$ cat src/rtl/switch_debounce_led_ctrl.sv
// Purpose: synchronise and debounce NUM_CH switches, emit press pulses, drive LEDs in one of four display modes.
// Latency: a new switch level reaches o_LED/o_Press_Pulse DEBOUNCE_CYCLES+2 edges after it is first sampled; mode changes take 2 edges.
// Backpressure: none; outputs are free-running registered levels and pulses.
module switch_debounce_led_ctrl #(
  parameter int NUM_CH          = 4,
  parameter int DEBOUNCE_CYCLES = 250000
) (
  input  logic              i_Clk,
  input  logic              i_Rst_L,
  input  logic [NUM_CH-1:0] i_Switch,
  input  logic [1:0]        i_Mode,
  output logic [NUM_CH-1:0] o_LED,
  output logic [NUM_CH-1:0] o_Press_Pulse
);

  localparam int              CNT_W    = $clog2(DEBOUNCE_CYCLES);
  localparam logic [CNT_W-1:0] CNT_LAST = CNT_W'(DEBOUNCE_CYCLES - 1);

  localparam logic [1:0] MODE_DIRECT = 2'b00;
  localparam logic [1:0] MODE_INVERT = 2'b01;
  localparam logic [1:0] MODE_TOGGLE = 2'b10;
  localparam logic [1:0] MODE_COUNT  = 2'b11;

  logic [NUM_CH-1:0] sync_meta;
  logic [NUM_CH-1:0] sync_out;
  logic [NUM_CH-1:0] stable;
  logic [NUM_CH-1:0] stable_d;
  logic [CNT_W-1:0]  db_cnt [NUM_CH];
  logic [NUM_CH-1:0] tog;
  logic [NUM_CH-1:0] press_cnt;
  logic [1:0]        mode_q;

  logic [NUM_CH-1:0] rise;
  logic [NUM_CH-1:0] tog_next;
  logic [NUM_CH-1:0] cnt_next;
  logic [NUM_CH-1:0] led_next;

  // Two-flop synchroniser for the asynchronous switch pins; mode is registered once.
  always_ff @(posedge i_Clk or negedge i_Rst_L) begin
    if (!i_Rst_L) begin
      sync_meta <= '0;
      sync_out  <= '0;
      mode_q    <= '0;
    end else begin
      sync_meta <= i_Switch;
      sync_out  <= sync_meta;
      mode_q    <= i_Mode;
    end
  end

  // Per-channel debounce: a differing level must persist DEBOUNCE_CYCLES consecutive clocks.
  always_ff @(posedge i_Clk or negedge i_Rst_L) begin
    if (!i_Rst_L) begin
      stable <= '0;
      for (int i = 0; i < NUM_CH; i++) begin
        db_cnt[i] <= '0;
      end
    end else begin
      for (int i = 0; i < NUM_CH; i++) begin
        if (sync_out[i] != stable[i]) begin
          if (db_cnt[i] == CNT_LAST) begin
            stable[i] <= sync_out[i];
            db_cnt[i] <= '0;
          end else begin
            db_cnt[i] <= db_cnt[i] + 1'b1;
          end
        end else begin
          db_cnt[i] <= '0;
        end
      end
    end
  end

  // Toggle and counter next-state feed the LED mux directly, so every mode
  // updates on the same edge as the press pulse.
  always_comb begin
    rise     = stable & ~stable_d;
    tog_next = tog ^ rise;
    cnt_next = press_cnt + NUM_CH'(rise != '0);
    case (mode_q)
      MODE_DIRECT: led_next = stable;
      MODE_INVERT: led_next = ~stable;
      MODE_TOGGLE: led_next = tog_next;
      MODE_COUNT:  led_next = cnt_next;
      default:     led_next = stable;
    endcase
  end

  // Edge-detect history, toggle/counter state and registered outputs.
  always_ff @(posedge i_Clk or negedge i_Rst_L) begin
    if (!i_Rst_L) begin
      stable_d      <= '0;
      tog           <= '0;
      press_cnt     <= '0;
      o_LED         <= '0;
      o_Press_Pulse <= '0;
    end else begin
      stable_d      <= stable;
      tog           <= tog_next;
      press_cnt     <= cnt_next;
      o_LED         <= led_next;
      o_Press_Pulse <= rise;
    end
  end

endmodule

$ cat config.mk
export PLATFORM = asap7
export DESIGN_NAME = switch_debounce_led_ctrl
export DESIGN_NICKNAME = d
export VERILOG_FILES = /design/src/rtl/switch_debounce_led_ctrl.sv
export SDC_FILE = /design/constraint.sdc
export NUM_CORES = 1
export LEC_CHECK = 0
export ABC_AREA = 1
export BUFFER_PORTS_ARGS = -buffer_cell BUFx2_ASAP7_75t_R
export CORE_AREA = 1 1 17.7 17.9
export CORNER = TC
export DETAILED_ROUTE_END_ITERATION = 6
export DIE_AREA = 0 0 18.7 18.9
export PLACE_DENSITY = 0.52
export SETUP_SLACK_MARGIN = 40.0
export SKIP_LAST_GASP = 1
export SLEW_MARGIN = 25
export SYNTH_ARGS = -nofsm -noshare
export SYNTH_HDL_FRONTEND = slang
export SYNTH_SLANG_ARGS = --single-unit
$ cat constraint.sdc
# times in ps, capacitances in fF
create_clock -name i_Clk -period 630 [get_ports i_Clk]
set_input_delay 126 -clock i_Clk [delete_from_list [all_inputs] [get_ports i_Clk]]
set_output_delay 126 -clock i_Clk [all_outputs]
set_load 1 [all_outputs]
==> results of run 1 <==
## metal layers
| layer | vias up | global-route usage | routed length [um] |
|---|---|---|---|
| M6 | 0 | 0 | 0 |
| M3 | 115 | 0.0878 | 611 |
| M5 | 0 | 0.0107 | 20 |
| M1 | 1931 | - | - |
| M4 | 18 | 0.0143 | 59 |
| M7 | - | 0 | 0 |
| M2 | 2744 | 0.120 | 603 |
## metrics by stage
| step | instance area [sq um] | setup WS [ps] | power [mW] | hold WS, ps |
|---|---|---|---|---|
| 6_report | 92.7 | 337 | 0.248 | 44.7 |
| 5_1_grt | 92.7 | 328 | 0.258 | 44.3 |
| 4_1_cts | 92.7 | 335 | 0.251 | 45.3 |
| 3_5_place_dp | 91.1 | 362 | 0.147 | 47.0 |
| 3_3_place_gp | 91.1 | 367 | 0.147 | 46.6 |
| 2_1_floorplan | 86.5 | 378 | 0.140 | 46.6 |
## cells in the final DEF (no fill, tap or decap), types with 2 or more instances in the layout
master and count:
AND3x2 3, OAI21x1 17, NOR2x1 79, AND3x1 49, TIEHIx1 106, AO21x1 19
BUFx2 14, OR4x1 5, OR2x2 4, INVx2 10, NOR2x2 4, AOI21x1 24
NAND2x2 7, AND4x1 7, BUFx4 9, OR3x1 6, NOR3x1 7, XOR2x2 14
INVx1 82, OA21x2 13, NOR3x2 2, AND2x2 31, INVx4 3, INVx5 4
NAND2x1 60, DFFASRHQNx1 106, NAND3x1 9
## logic make-up (layout without fill, tap and decap cells)
group / count (synthesis) / count (layout) / synth area share
simple gates: 274 / 274 / 0.325
flops: 106 / 106 / 0.491
buf+inv: 98 / 126 / 0.0570
compound gates: 74 / 74 / 0.0977
xor+xnor: 15 / 15 / 0.0294
other cells: 1 / 106 / 0.000534
## power by group
group          switching (mW)  internal, mW
Clock                  0.0728        0.0322
Combinational          0.0155       0.00566
Sequential            0.00300         0.118
## state kept, by name, summed over array words and instances, names as in the netlist
register       flops
press_cnt          4
sync_meta          4
tog                4
mode_q             2
stable             4
sync_out           4
o_Press_Pulse      4
db_cnt            72
o_LED              4
stable_d           4
## worst paths after layout
check,startpoint,endpoint,slack (ps),depth (start not counted)
max,o_Press_Pulse[0],o_Press_Pulse[0],337,2
min,sync_meta[3],sync_out[3],45,1
max reg2reg,db_cnt[54],db_cnt[66],358,7
min reg2reg,sync_meta[3],sync_out[3],45,1
max in group asynchronous,i_Rst_L,db_cnt[35],452,2
min in group asynchronous,i_Rst_L,db_cnt[67],67,1
## layout make-up
| type | instances | area (sq um) |
|---|---|---|
| well taps | 124 | 3.62 |
| flip-flops and latches | 106 | 40.2 |
| clock inverters | 7 | 0.656 |
| clock buffers | 9 | 0.919 |
| repair buffers | 16 | 1.25 |
| fillers | 1366 | 186 |
| inverters | 94 | 4.37 |
| tie cells | 106 | 4.64 |
| multi-input cells | 363 | 37.0 |
## worst max-delay path: stages (launching register included)
cell and delay (ps):
DFFASRHQNx1 67, INVx1 12, BUFx2 19
==> results.md, run 1 <==
- Leakage: 57.5 nW
- Starting Density: 0.294
- Io pins: 16
- 1st-iter DRT viols: 90
- WL/cell: 1.57 um
- RSZ-0062 raised after global routing: no
- Floorplan row count: 62
- Dpl cells: 809
- Critical Path Start Type: flop
- Skew-Pair Late Insertion Delay: 69 ps
- Hpwl dp: 938 um
- Yosys warnings: 1
- Ant. Diodes: 0
- Critical Path RT: 504 ps
- Post-CTS Hold Fix Bufs: 0
- ANT nets after route: 0
- CP Capture Type: output pin
- Worst Hold Class: reg2reg
- Prevailing post-synth register cell: DFFASRHQNx1
- Pins Over Slew Limit: 0
- Area leader, netlist: DFFASRHQNx1
- VDD IR max: 1.26 mV
- Total wire length: 1.29 mm
- Area added between synthesis and finish: 13.1%
- Max Clock Freq: 3420 MHz
- GRT overflow: 0
- Clock Skews: 5.18 ps
- Post-synth cell types: 28
- Die Width: 18.7 um
- Syn_area_per_cell: 0.144 sq um
- Crit Path Category: reg2out
- FF+latch count, synth: 106
- Finished Layout Cells: 825
- Sum Neg Setup Slack: 0 ps
- Root buffer cell: BUFx4
- # nets final: 704
- CTS tree: built
- Postcts setup bufs: 0
- Commonest cells post-synth: 106 x DFFASRHQNx1, 82 x INVx1, 79 x NOR2x1
- TritonCTS Buffers: 9
- Count leader, synth: DFFASRHQNx1
- Setup violators final: 0
- Fraction of registers with async set/reset: 1.00
- Tot GR Track Use: 0.0473
- Ratio of cells with drive above 1 in the final layout: 0.178
- H-tree depth: 3
- Post-CTS Resized: 0
- Power Density: 2670 nW/um^2
- Port buffer count: 15
- Total core area: 278 sq um
- Vias: 4,808
- Sequential fraction of the synthesis area: 0.491
- Synth top area share: 0.491
- DRC viols: 0
- Global-route wire length before repair: 2.19 mm
- CTS max path bufs: 2
- Final core utilization: 0.333
- Crit Path Max Fanout: 1
- Largest cells by area after synthesis: DFFASRHQNx1 49%, NOR2x1 8.4%, NAND2x1 6.4%
- Die area: 353 sq um
- Period Utilization, post-route: 0.465
- Post-route minimum period: 293 ps
- Slew at the pin with the worst max-slew slack: 168 ps
- GP Congestion: 0.525
- Worst EP arrival: 167 ps
- Fin. Hold Viols: 0
- CTS clk-pin slew, worst paths: 32 ps
- Via/cell ratio: 5.83
- Vert. Die Dim: 18.9 um
- TritonRoute pass-1 iters: 2
- Mapped Area: 81.9 sq um
- Maxcap violations: 0
- Vias in the first global route: 4,545
- Relative slew slack: 0.475
- Cell count after synthesis: 568
- Status: finished, final reports clean
- Sink Count: 106
- Pin count of the biggest net entering global routing: 63
No activity file was read; power rests on OpenSTA's default activity.
==> run 2: changes to the inputs <==
--- a/config.mk
+++ b/config.mk
@@ -11,7 +11,7 @@
 export CORNER = TC
 export DETAILED_ROUTE_END_ITERATION = 6
 export DIE_AREA = 0 0 18.7 18.9
-export PLACE_DENSITY = 0.52
+export PLACE_DENSITY = 0.54
 export SETUP_SLACK_MARGIN = 40.0
 export SKIP_LAST_GASP = 1
 export SLEW_MARGIN = 25
==> constraint.sdc (replaced) <==
# times in ps, capacitances in fF
create_clock -name i_Clk -period 240 [get_ports i_Clk]
set_input_delay 48 -clock i_Clk [delete_from_list [all_inputs] [get_ports i_Clk]]
set_output_delay 48 -clock i_Clk [all_outputs]
set_load 1 [all_outputs]
==> results.md, run 2 (synthesis results as in run 1) <==
- Skew-Pair Late Insertion Delay: 69 ps
- Die area: 353 sq um
- Max stage delay cell, worst path: DFFASRHQNx1
- CTS tree: built
- 1st-iter DRT viols: 55
- Sink Count: 106
- # fillers: 1,435
- Reg2Reg Depth: 9
- GP Congestion: 0.529
- Fin Hold WS: 8.32 ps
- Worst EP arrival: 299 ps
- RSZ-0062 raised after global routing: yes
- Failing checks: negative setup slack
- TritonRoute pass-1 iters: 3
- Io pins: 16
- Commonest cells after routing, fill and taps aside: 111 x BUFx3, 106 x DFFASRHQNx1, 106 x TIEHIx1
- DP Worst Slack: -13.6 ps
- Reg2Reg Setup Slack: -6 ps
- CP Capture Type: flop
- RR Endpoint: db_cnt[60]
- Vert. Die Dim: 18.9 um
- Relative slew slack: 0.743
- Maxcap violations: 0
- Vias in the first global route: 5,079
- Power Density: 6190 nW/um^2
- Area added between synthesis and finish: 32.0%
- Finished Layout Cells: 960
- Clock Skews: 5.49 ps
- Ratio of cells with drive above 1 in the final layout: 0.361
- CTS max path bufs: 2
- Final Cell Area: 108 sq um
- Slew at the pin with the worst max-slew slack: 82.3 ps
- Top cell by count, worst path: BUFx6f
- Max incr delay on CP: 69 ps
- Crit Path Category: reg2reg
- Starting Density: 0.294
- CTS clk-pin slew, worst paths: 33 ps
- ANT nets after route: 0
- Worst setup margin: -5.60 ps
- Total power: 670 uW
- Vias: 5,365
- Total core area: 278 sq um
- DRC viols: 0
- Crit path cell chain: NOR2x1 > NAND2x2 > INVx5 > BUFx3 > BUFx6f > BUFx6f > BUFx4f > AO21x1 > AND3x1
- R2R Path Start: db_cnt[56]
- GRT overflow: 0
- Period Utilization, post-route: 1.02
- Port buffer count: 15
- Via/cell ratio: 5.59
- # nets final: 840
- Leakage: 88.8 nW
- Worst Hold Class: in2async
- M3 wire length: 682 um
- Total wire length: 1.34 mm
- Post-route minimum period: 246 ps
- WL/cell: 1.40 um
- Max Clock Freq: 4070 MHz
- Crit Path Max Fanout: 3
- Root buffer cell: BUFx4
- TritonCTS Buffers: 9
- H-tree depth: 3
- Most flop-heavy register: db_cnt
- Crit path buffers/inverters: 5
- Number of flip-flops in the largest register: 72
- Global-route wire length before repair: 2.29 mm
- Worst path top cell family by delay: buffers and inverters
- Tot GR Track Use: 0.0491
- Setup violators final: 9
- Fin. Hold Viols: 0
- GR Util M3: 0.0982
- Die Width: 18.7 um
- Post-DP Area: 99.1 sq um
- M4 wire len: 61 um
- M2 Use GR: 0.118
- Pin count of the biggest net entering global routing: 38
- Critical Path RT: 293 ps
- Dpl cells: 890
- Critical Path Start Type: flop
- Pins Over Slew Limit: 0
- Commonest non-fill, non-tap cell in the layout: BUFx3
- M4 Use GR: 0.0114
- Status: complete, but fails checks
- Grt peak-use layer: M2
- Routed M2 length: 575 um
- Floorplan row count: 62
- Hpwl dp: 999 um
- Ant. Diodes: 0
- VDD IR max: 3.20 mV
==> run 2: area by class of cell <==
type,count,area [sq um],share of cell area
Clock inverter,6,0.627,0.00580
Sequential cell,106,40.2,0.372
Inverter,94,4.69,0.0434
Clock buffer,9,0.919,0.00849
Tie cell,106,4.64,0.0429
Multi-Input combinational cell,363,39.2,0.363
Tap cell,124,3.62,0.0334
Timing Repair Buffer,152,14.3,0.132
==> run 2: how the worst max path moves through the flow <==
stage	start	cells after the start	slack (ps)	to
2_1_floorplan	db_cnt[54]	7	-9	db_cnt[66]
3_3_place_gp	db_cnt[54]	8	-8	db_cnt[70]
3_5_place_dp	db_cnt[54]	7	-14	db_cnt[68]
4_1_cts	db_cnt[56]	7	-6	db_cnt[68]
5_1_grt	db_cnt[56]	7	-15	db_cnt[68]
6_report	db_cnt[56]	9	-6	db_cnt[60]
==> run 2: repair_timing <==
| item | CTS | global route |
|---|---|---|
| hold buffers | 14 | 0 |
| setup endpoints to repair | 81 | 84 |
| gates resized for setup | 41 | 27 |
| hold endpoints to repair | 25 | 0 |
| pin swaps | 50 | 48 |
| setup buffers | 26 | 15 |
==> run 2: per-layer routing <==
| metal | vias to the layer above | share of wire |
|---|---|---|
| M6 | 0 | 0 |
| M2 | 3038 | 0.43 |
| M5 | 0 | 0.017 |
| M1 | 2199 | - |
| M3 | 111 | 0.51 |
| M4 | 17 | 0.045 |
| M7 | - | 0 |
==> run 2: power breakdown <==
group,switching [mW],internal [mW]
Clock,0.190,0.0846
Combinational,0.0478,0.0308
Sequential,0.00575,0.310
==> run 2: worst register-to-register path, stage by stage, from the launching register on <==
cell         delay, ps
DFFASRHQNx1         69
NOR2x1              25
NAND2x2             23
INVx5               12
BUFx3               18
BUFx6f              15
BUFx6f              14
BUFx4f              16
AO21x1              17
AND3x1              23
==> run 2: per-stage QoR <==
| step | setup TNS [ps] | util |
|---|---|---|
| 2_1_floorplan | -72.7 | - |
| 3_3_place_gp | -33.0 | 0.356 |
| 3_5_place_dp | -78.5 | 0.356 |
| 4_1_cts | -34.0 | 0.379 |
| 5_1_grt | -225 | 0.388 |
| 6_report | -33.3 | 0.388 |
==> run 3: changes to the inputs <==
--- a/config.mk
+++ b/config.mk
@@ -7,10 +7,11 @@
 export LEC_CHECK = 0
 export ABC_AREA = 1
 export BUFFER_PORTS_ARGS = -buffer_cell BUFx2_ASAP7_75t_R
-export CORE_AREA = 1 1 17.7 17.9
+export CORE_AREA = 1.5 1.5 18.2 18.4
 export CORNER = TC
 export DETAILED_ROUTE_END_ITERATION = 6
-export DIE_AREA = 0 0 18.7 18.9
+export DIE_AREA = 0 0 19.7 19.9
+export HOLD_SLACK_MARGIN = 12.0
 export PLACE_DENSITY = 0.54
 export SETUP_SLACK_MARGIN = 40.0
 export SKIP_LAST_GASP = 1
==> results.md, run 3 (synthesis results as in run 1) <==
- Max incr delay on CP: 68 ps
- Post-route minimum period: 247 ps
- Tot GR Track Use: 0.0451
- Sum Neg Setup Slack: -39.7 ps
- Skew-Pair Late Insertion Delay: 70 ps
- Clock Skews: 5.85 ps
- Setup violators final: 10
- Vert. Die Dim: 19.9 um
- Floorplan row count: 62
- Power Density: 6270 nW/um^2
- Worst EP arrival: 301 ps
- CTS tree: built
- Area added between synthesis and finish: 31.9%
- Die Width: 19.7 um
- Ant. Diodes: 0
- Commonest cells after routing, fill and taps aside: 109 x BUFx3, 106 x DFFASRHQNx1, 106 x TIEHIx1
- Period Utilization, post-route: 1.03
- CTS max path bufs: 2
- DRC viols: 0
- Global-route wire length before repair: 2.35 mm
- Critical Path RT: 293 ps
- # fillers: 1,425
- Max Clock Freq: 4040 MHz
- GP Congestion: 0.530
- Fin. Hold Viols: 0
- Die area: 392 sq um
- Top cell by count, worst path: NAND2x2
- Hpwl dp: 1.04 mm
- VDD IR max: 3.37 mV
- Slew at the pin with the worst max-slew slack: 93.6 ps
- Failing checks: negative setup slack
- Worst path top cell family by delay: simple AND/OR/NAND/NOR gates
- Finished Layout Cells: 961
- Stages on worst setup path: 7
- Total core area: 279 sq um
- ANT nets after route: 0
- CTS clk-pin slew, worst paths: 33 ps
- Crit Path Max Fanout: 7
- H-tree depth: 3
- Worst Hold Class: in2reg
- Crit path cell chain: NOR2x1 > NAND2x2 > INVx5 > NAND2x2 > NOR2x2 > AOI21x1 > AND3x2
- 1st-iter DRT viols: 77
- TritonCTS Buffers: 9
- Root buffer cell: BUFx4
- Multi-input gate area: 39.0 sq um
- Total wire length: 1.37 mm
- RSZ-0062 raised after global routing: yes
- Seq. cell area: 40.2 sq um
- Io pins: 16
- Dpl cells: 891
- Maxcap violations: 0
- Pins Over Slew Limit: 0
- Pin count of the biggest net entering global routing: 31
- Starting Density: 0.293
- Reg2Reg Depth: 7
- WL/cell: 1.43 um
- Crit Path Category: reg2reg
- Critical Path Start Type: flop
- Vias in the first global route: 5,188
- Status: complete, but fails checks
- Port buffer count: 15
- Leakage: 87.3 nW
- TritonRoute pass-1 iters: 4
- Number of flip-flops in the largest register: 72
- Sink Count: 106
- Max stage delay cell, worst path: DFFASRHQNx1
- Worst setup margin: -7.41 ps
- Via/cell ratio: 5.57
- Worst hold path cell count: 4
- Vias: 5,353
- CP Capture Type: flop
- Most flop-heavy register: db_cnt
- Ratio of cells with drive above 1 in the final layout: 0.358
- Total power: 677 uW
- # nets final: 840
- Commonest non-fill, non-tap cell in the layout: BUFx3
- Relative slew slack: 0.708
- Crit path buffers/inverters: 1
- GRT overflow: 0
run 3: worst reg2reg max path, stage delays in order, from the launching register on:
cell	delay (ps)
DFFASRHQNx1	68
NOR2x1	25
NAND2x2	27
INVx5	11
NAND2x2	14
NOR2x2	12
AOI21x1	36
AND3x2	39
run 3: metal layers:
| metal | GRT usage | wire length, um | vias up |
|---|---|---|---|
| M1 | - | - | 2200 |
| M5 | 0.0116 | 24 | 0 |
| M4 | 0.00932 | 54 | 15 |
| M7 | 0 | 0 | - |
| M6 | 0 | 0 | 0 |
| M2 | 0.105 | 597 | 3025 |
| M3 | 0.0932 | 694 | 113 |
run 3: final cells by class:
type                    instances  area share
clock inverters                 7      0.0108
repair buffers                152       0.128
tie cells                     106      0.0429
multi-input cells             363       0.361
inverters                      94      0.0436
well taps                     124      0.0335
clock buffers                   9     0.00850
flip-flops and latches        106       0.372
run 3: where the power goes:
group	switching [mW]	internal [mW]	leakage [nW]
registers	0.00612	0.310	15.6
clock network	0.196	0.0883	2.01
logic	0.0471	0.0293	69.8
total	0.249	0.428	87.3
run 3: timing repair:
item	4_1_cts	5_1_grt
resized for setup	47	14
pin swaps	52	43
hold buffers	20	1
setup buffers	27	6
endpoints found under the hold margin	27	7
endpoints found under the setup margin	81	83
run 3: worst paths after layout:
path	start	endpoint	slack [ps]
max in group asynchronous	i_Rst_L	db_cnt[54]	165
max reg2reg	db_cnt[56]	db_cnt[68]	-7
min	i_Switch[0]	sync_meta[0]	24
max	db_cnt[56]	db_cnt[68]	-7
min in group asynchronous	i_Rst_L	press_cnt[0]	27
min reg2reg	sync_meta[1]	sync_out[1]	45
run 3: per-stage QoR:
| stage | hold WS, ps | util | cell area [sq um] | setup slack (ps) |
|---|---|---|---|---|
| floorplan | 26.8 | - | 87.2 | -9.42 |
| global placement | 46.8 | 0.355 | 99.0 | -9.03 |
| detailed placement | 47.3 | 0.355 | 99.0 | -15.4 |
| CTS | 12.2 | 0.382 | 107 | -7.13 |
| global route | 18.1 | 0.387 | 108 | -16.9 |
| finish | 24.2 | 0.387 | 108 | -7.41 |
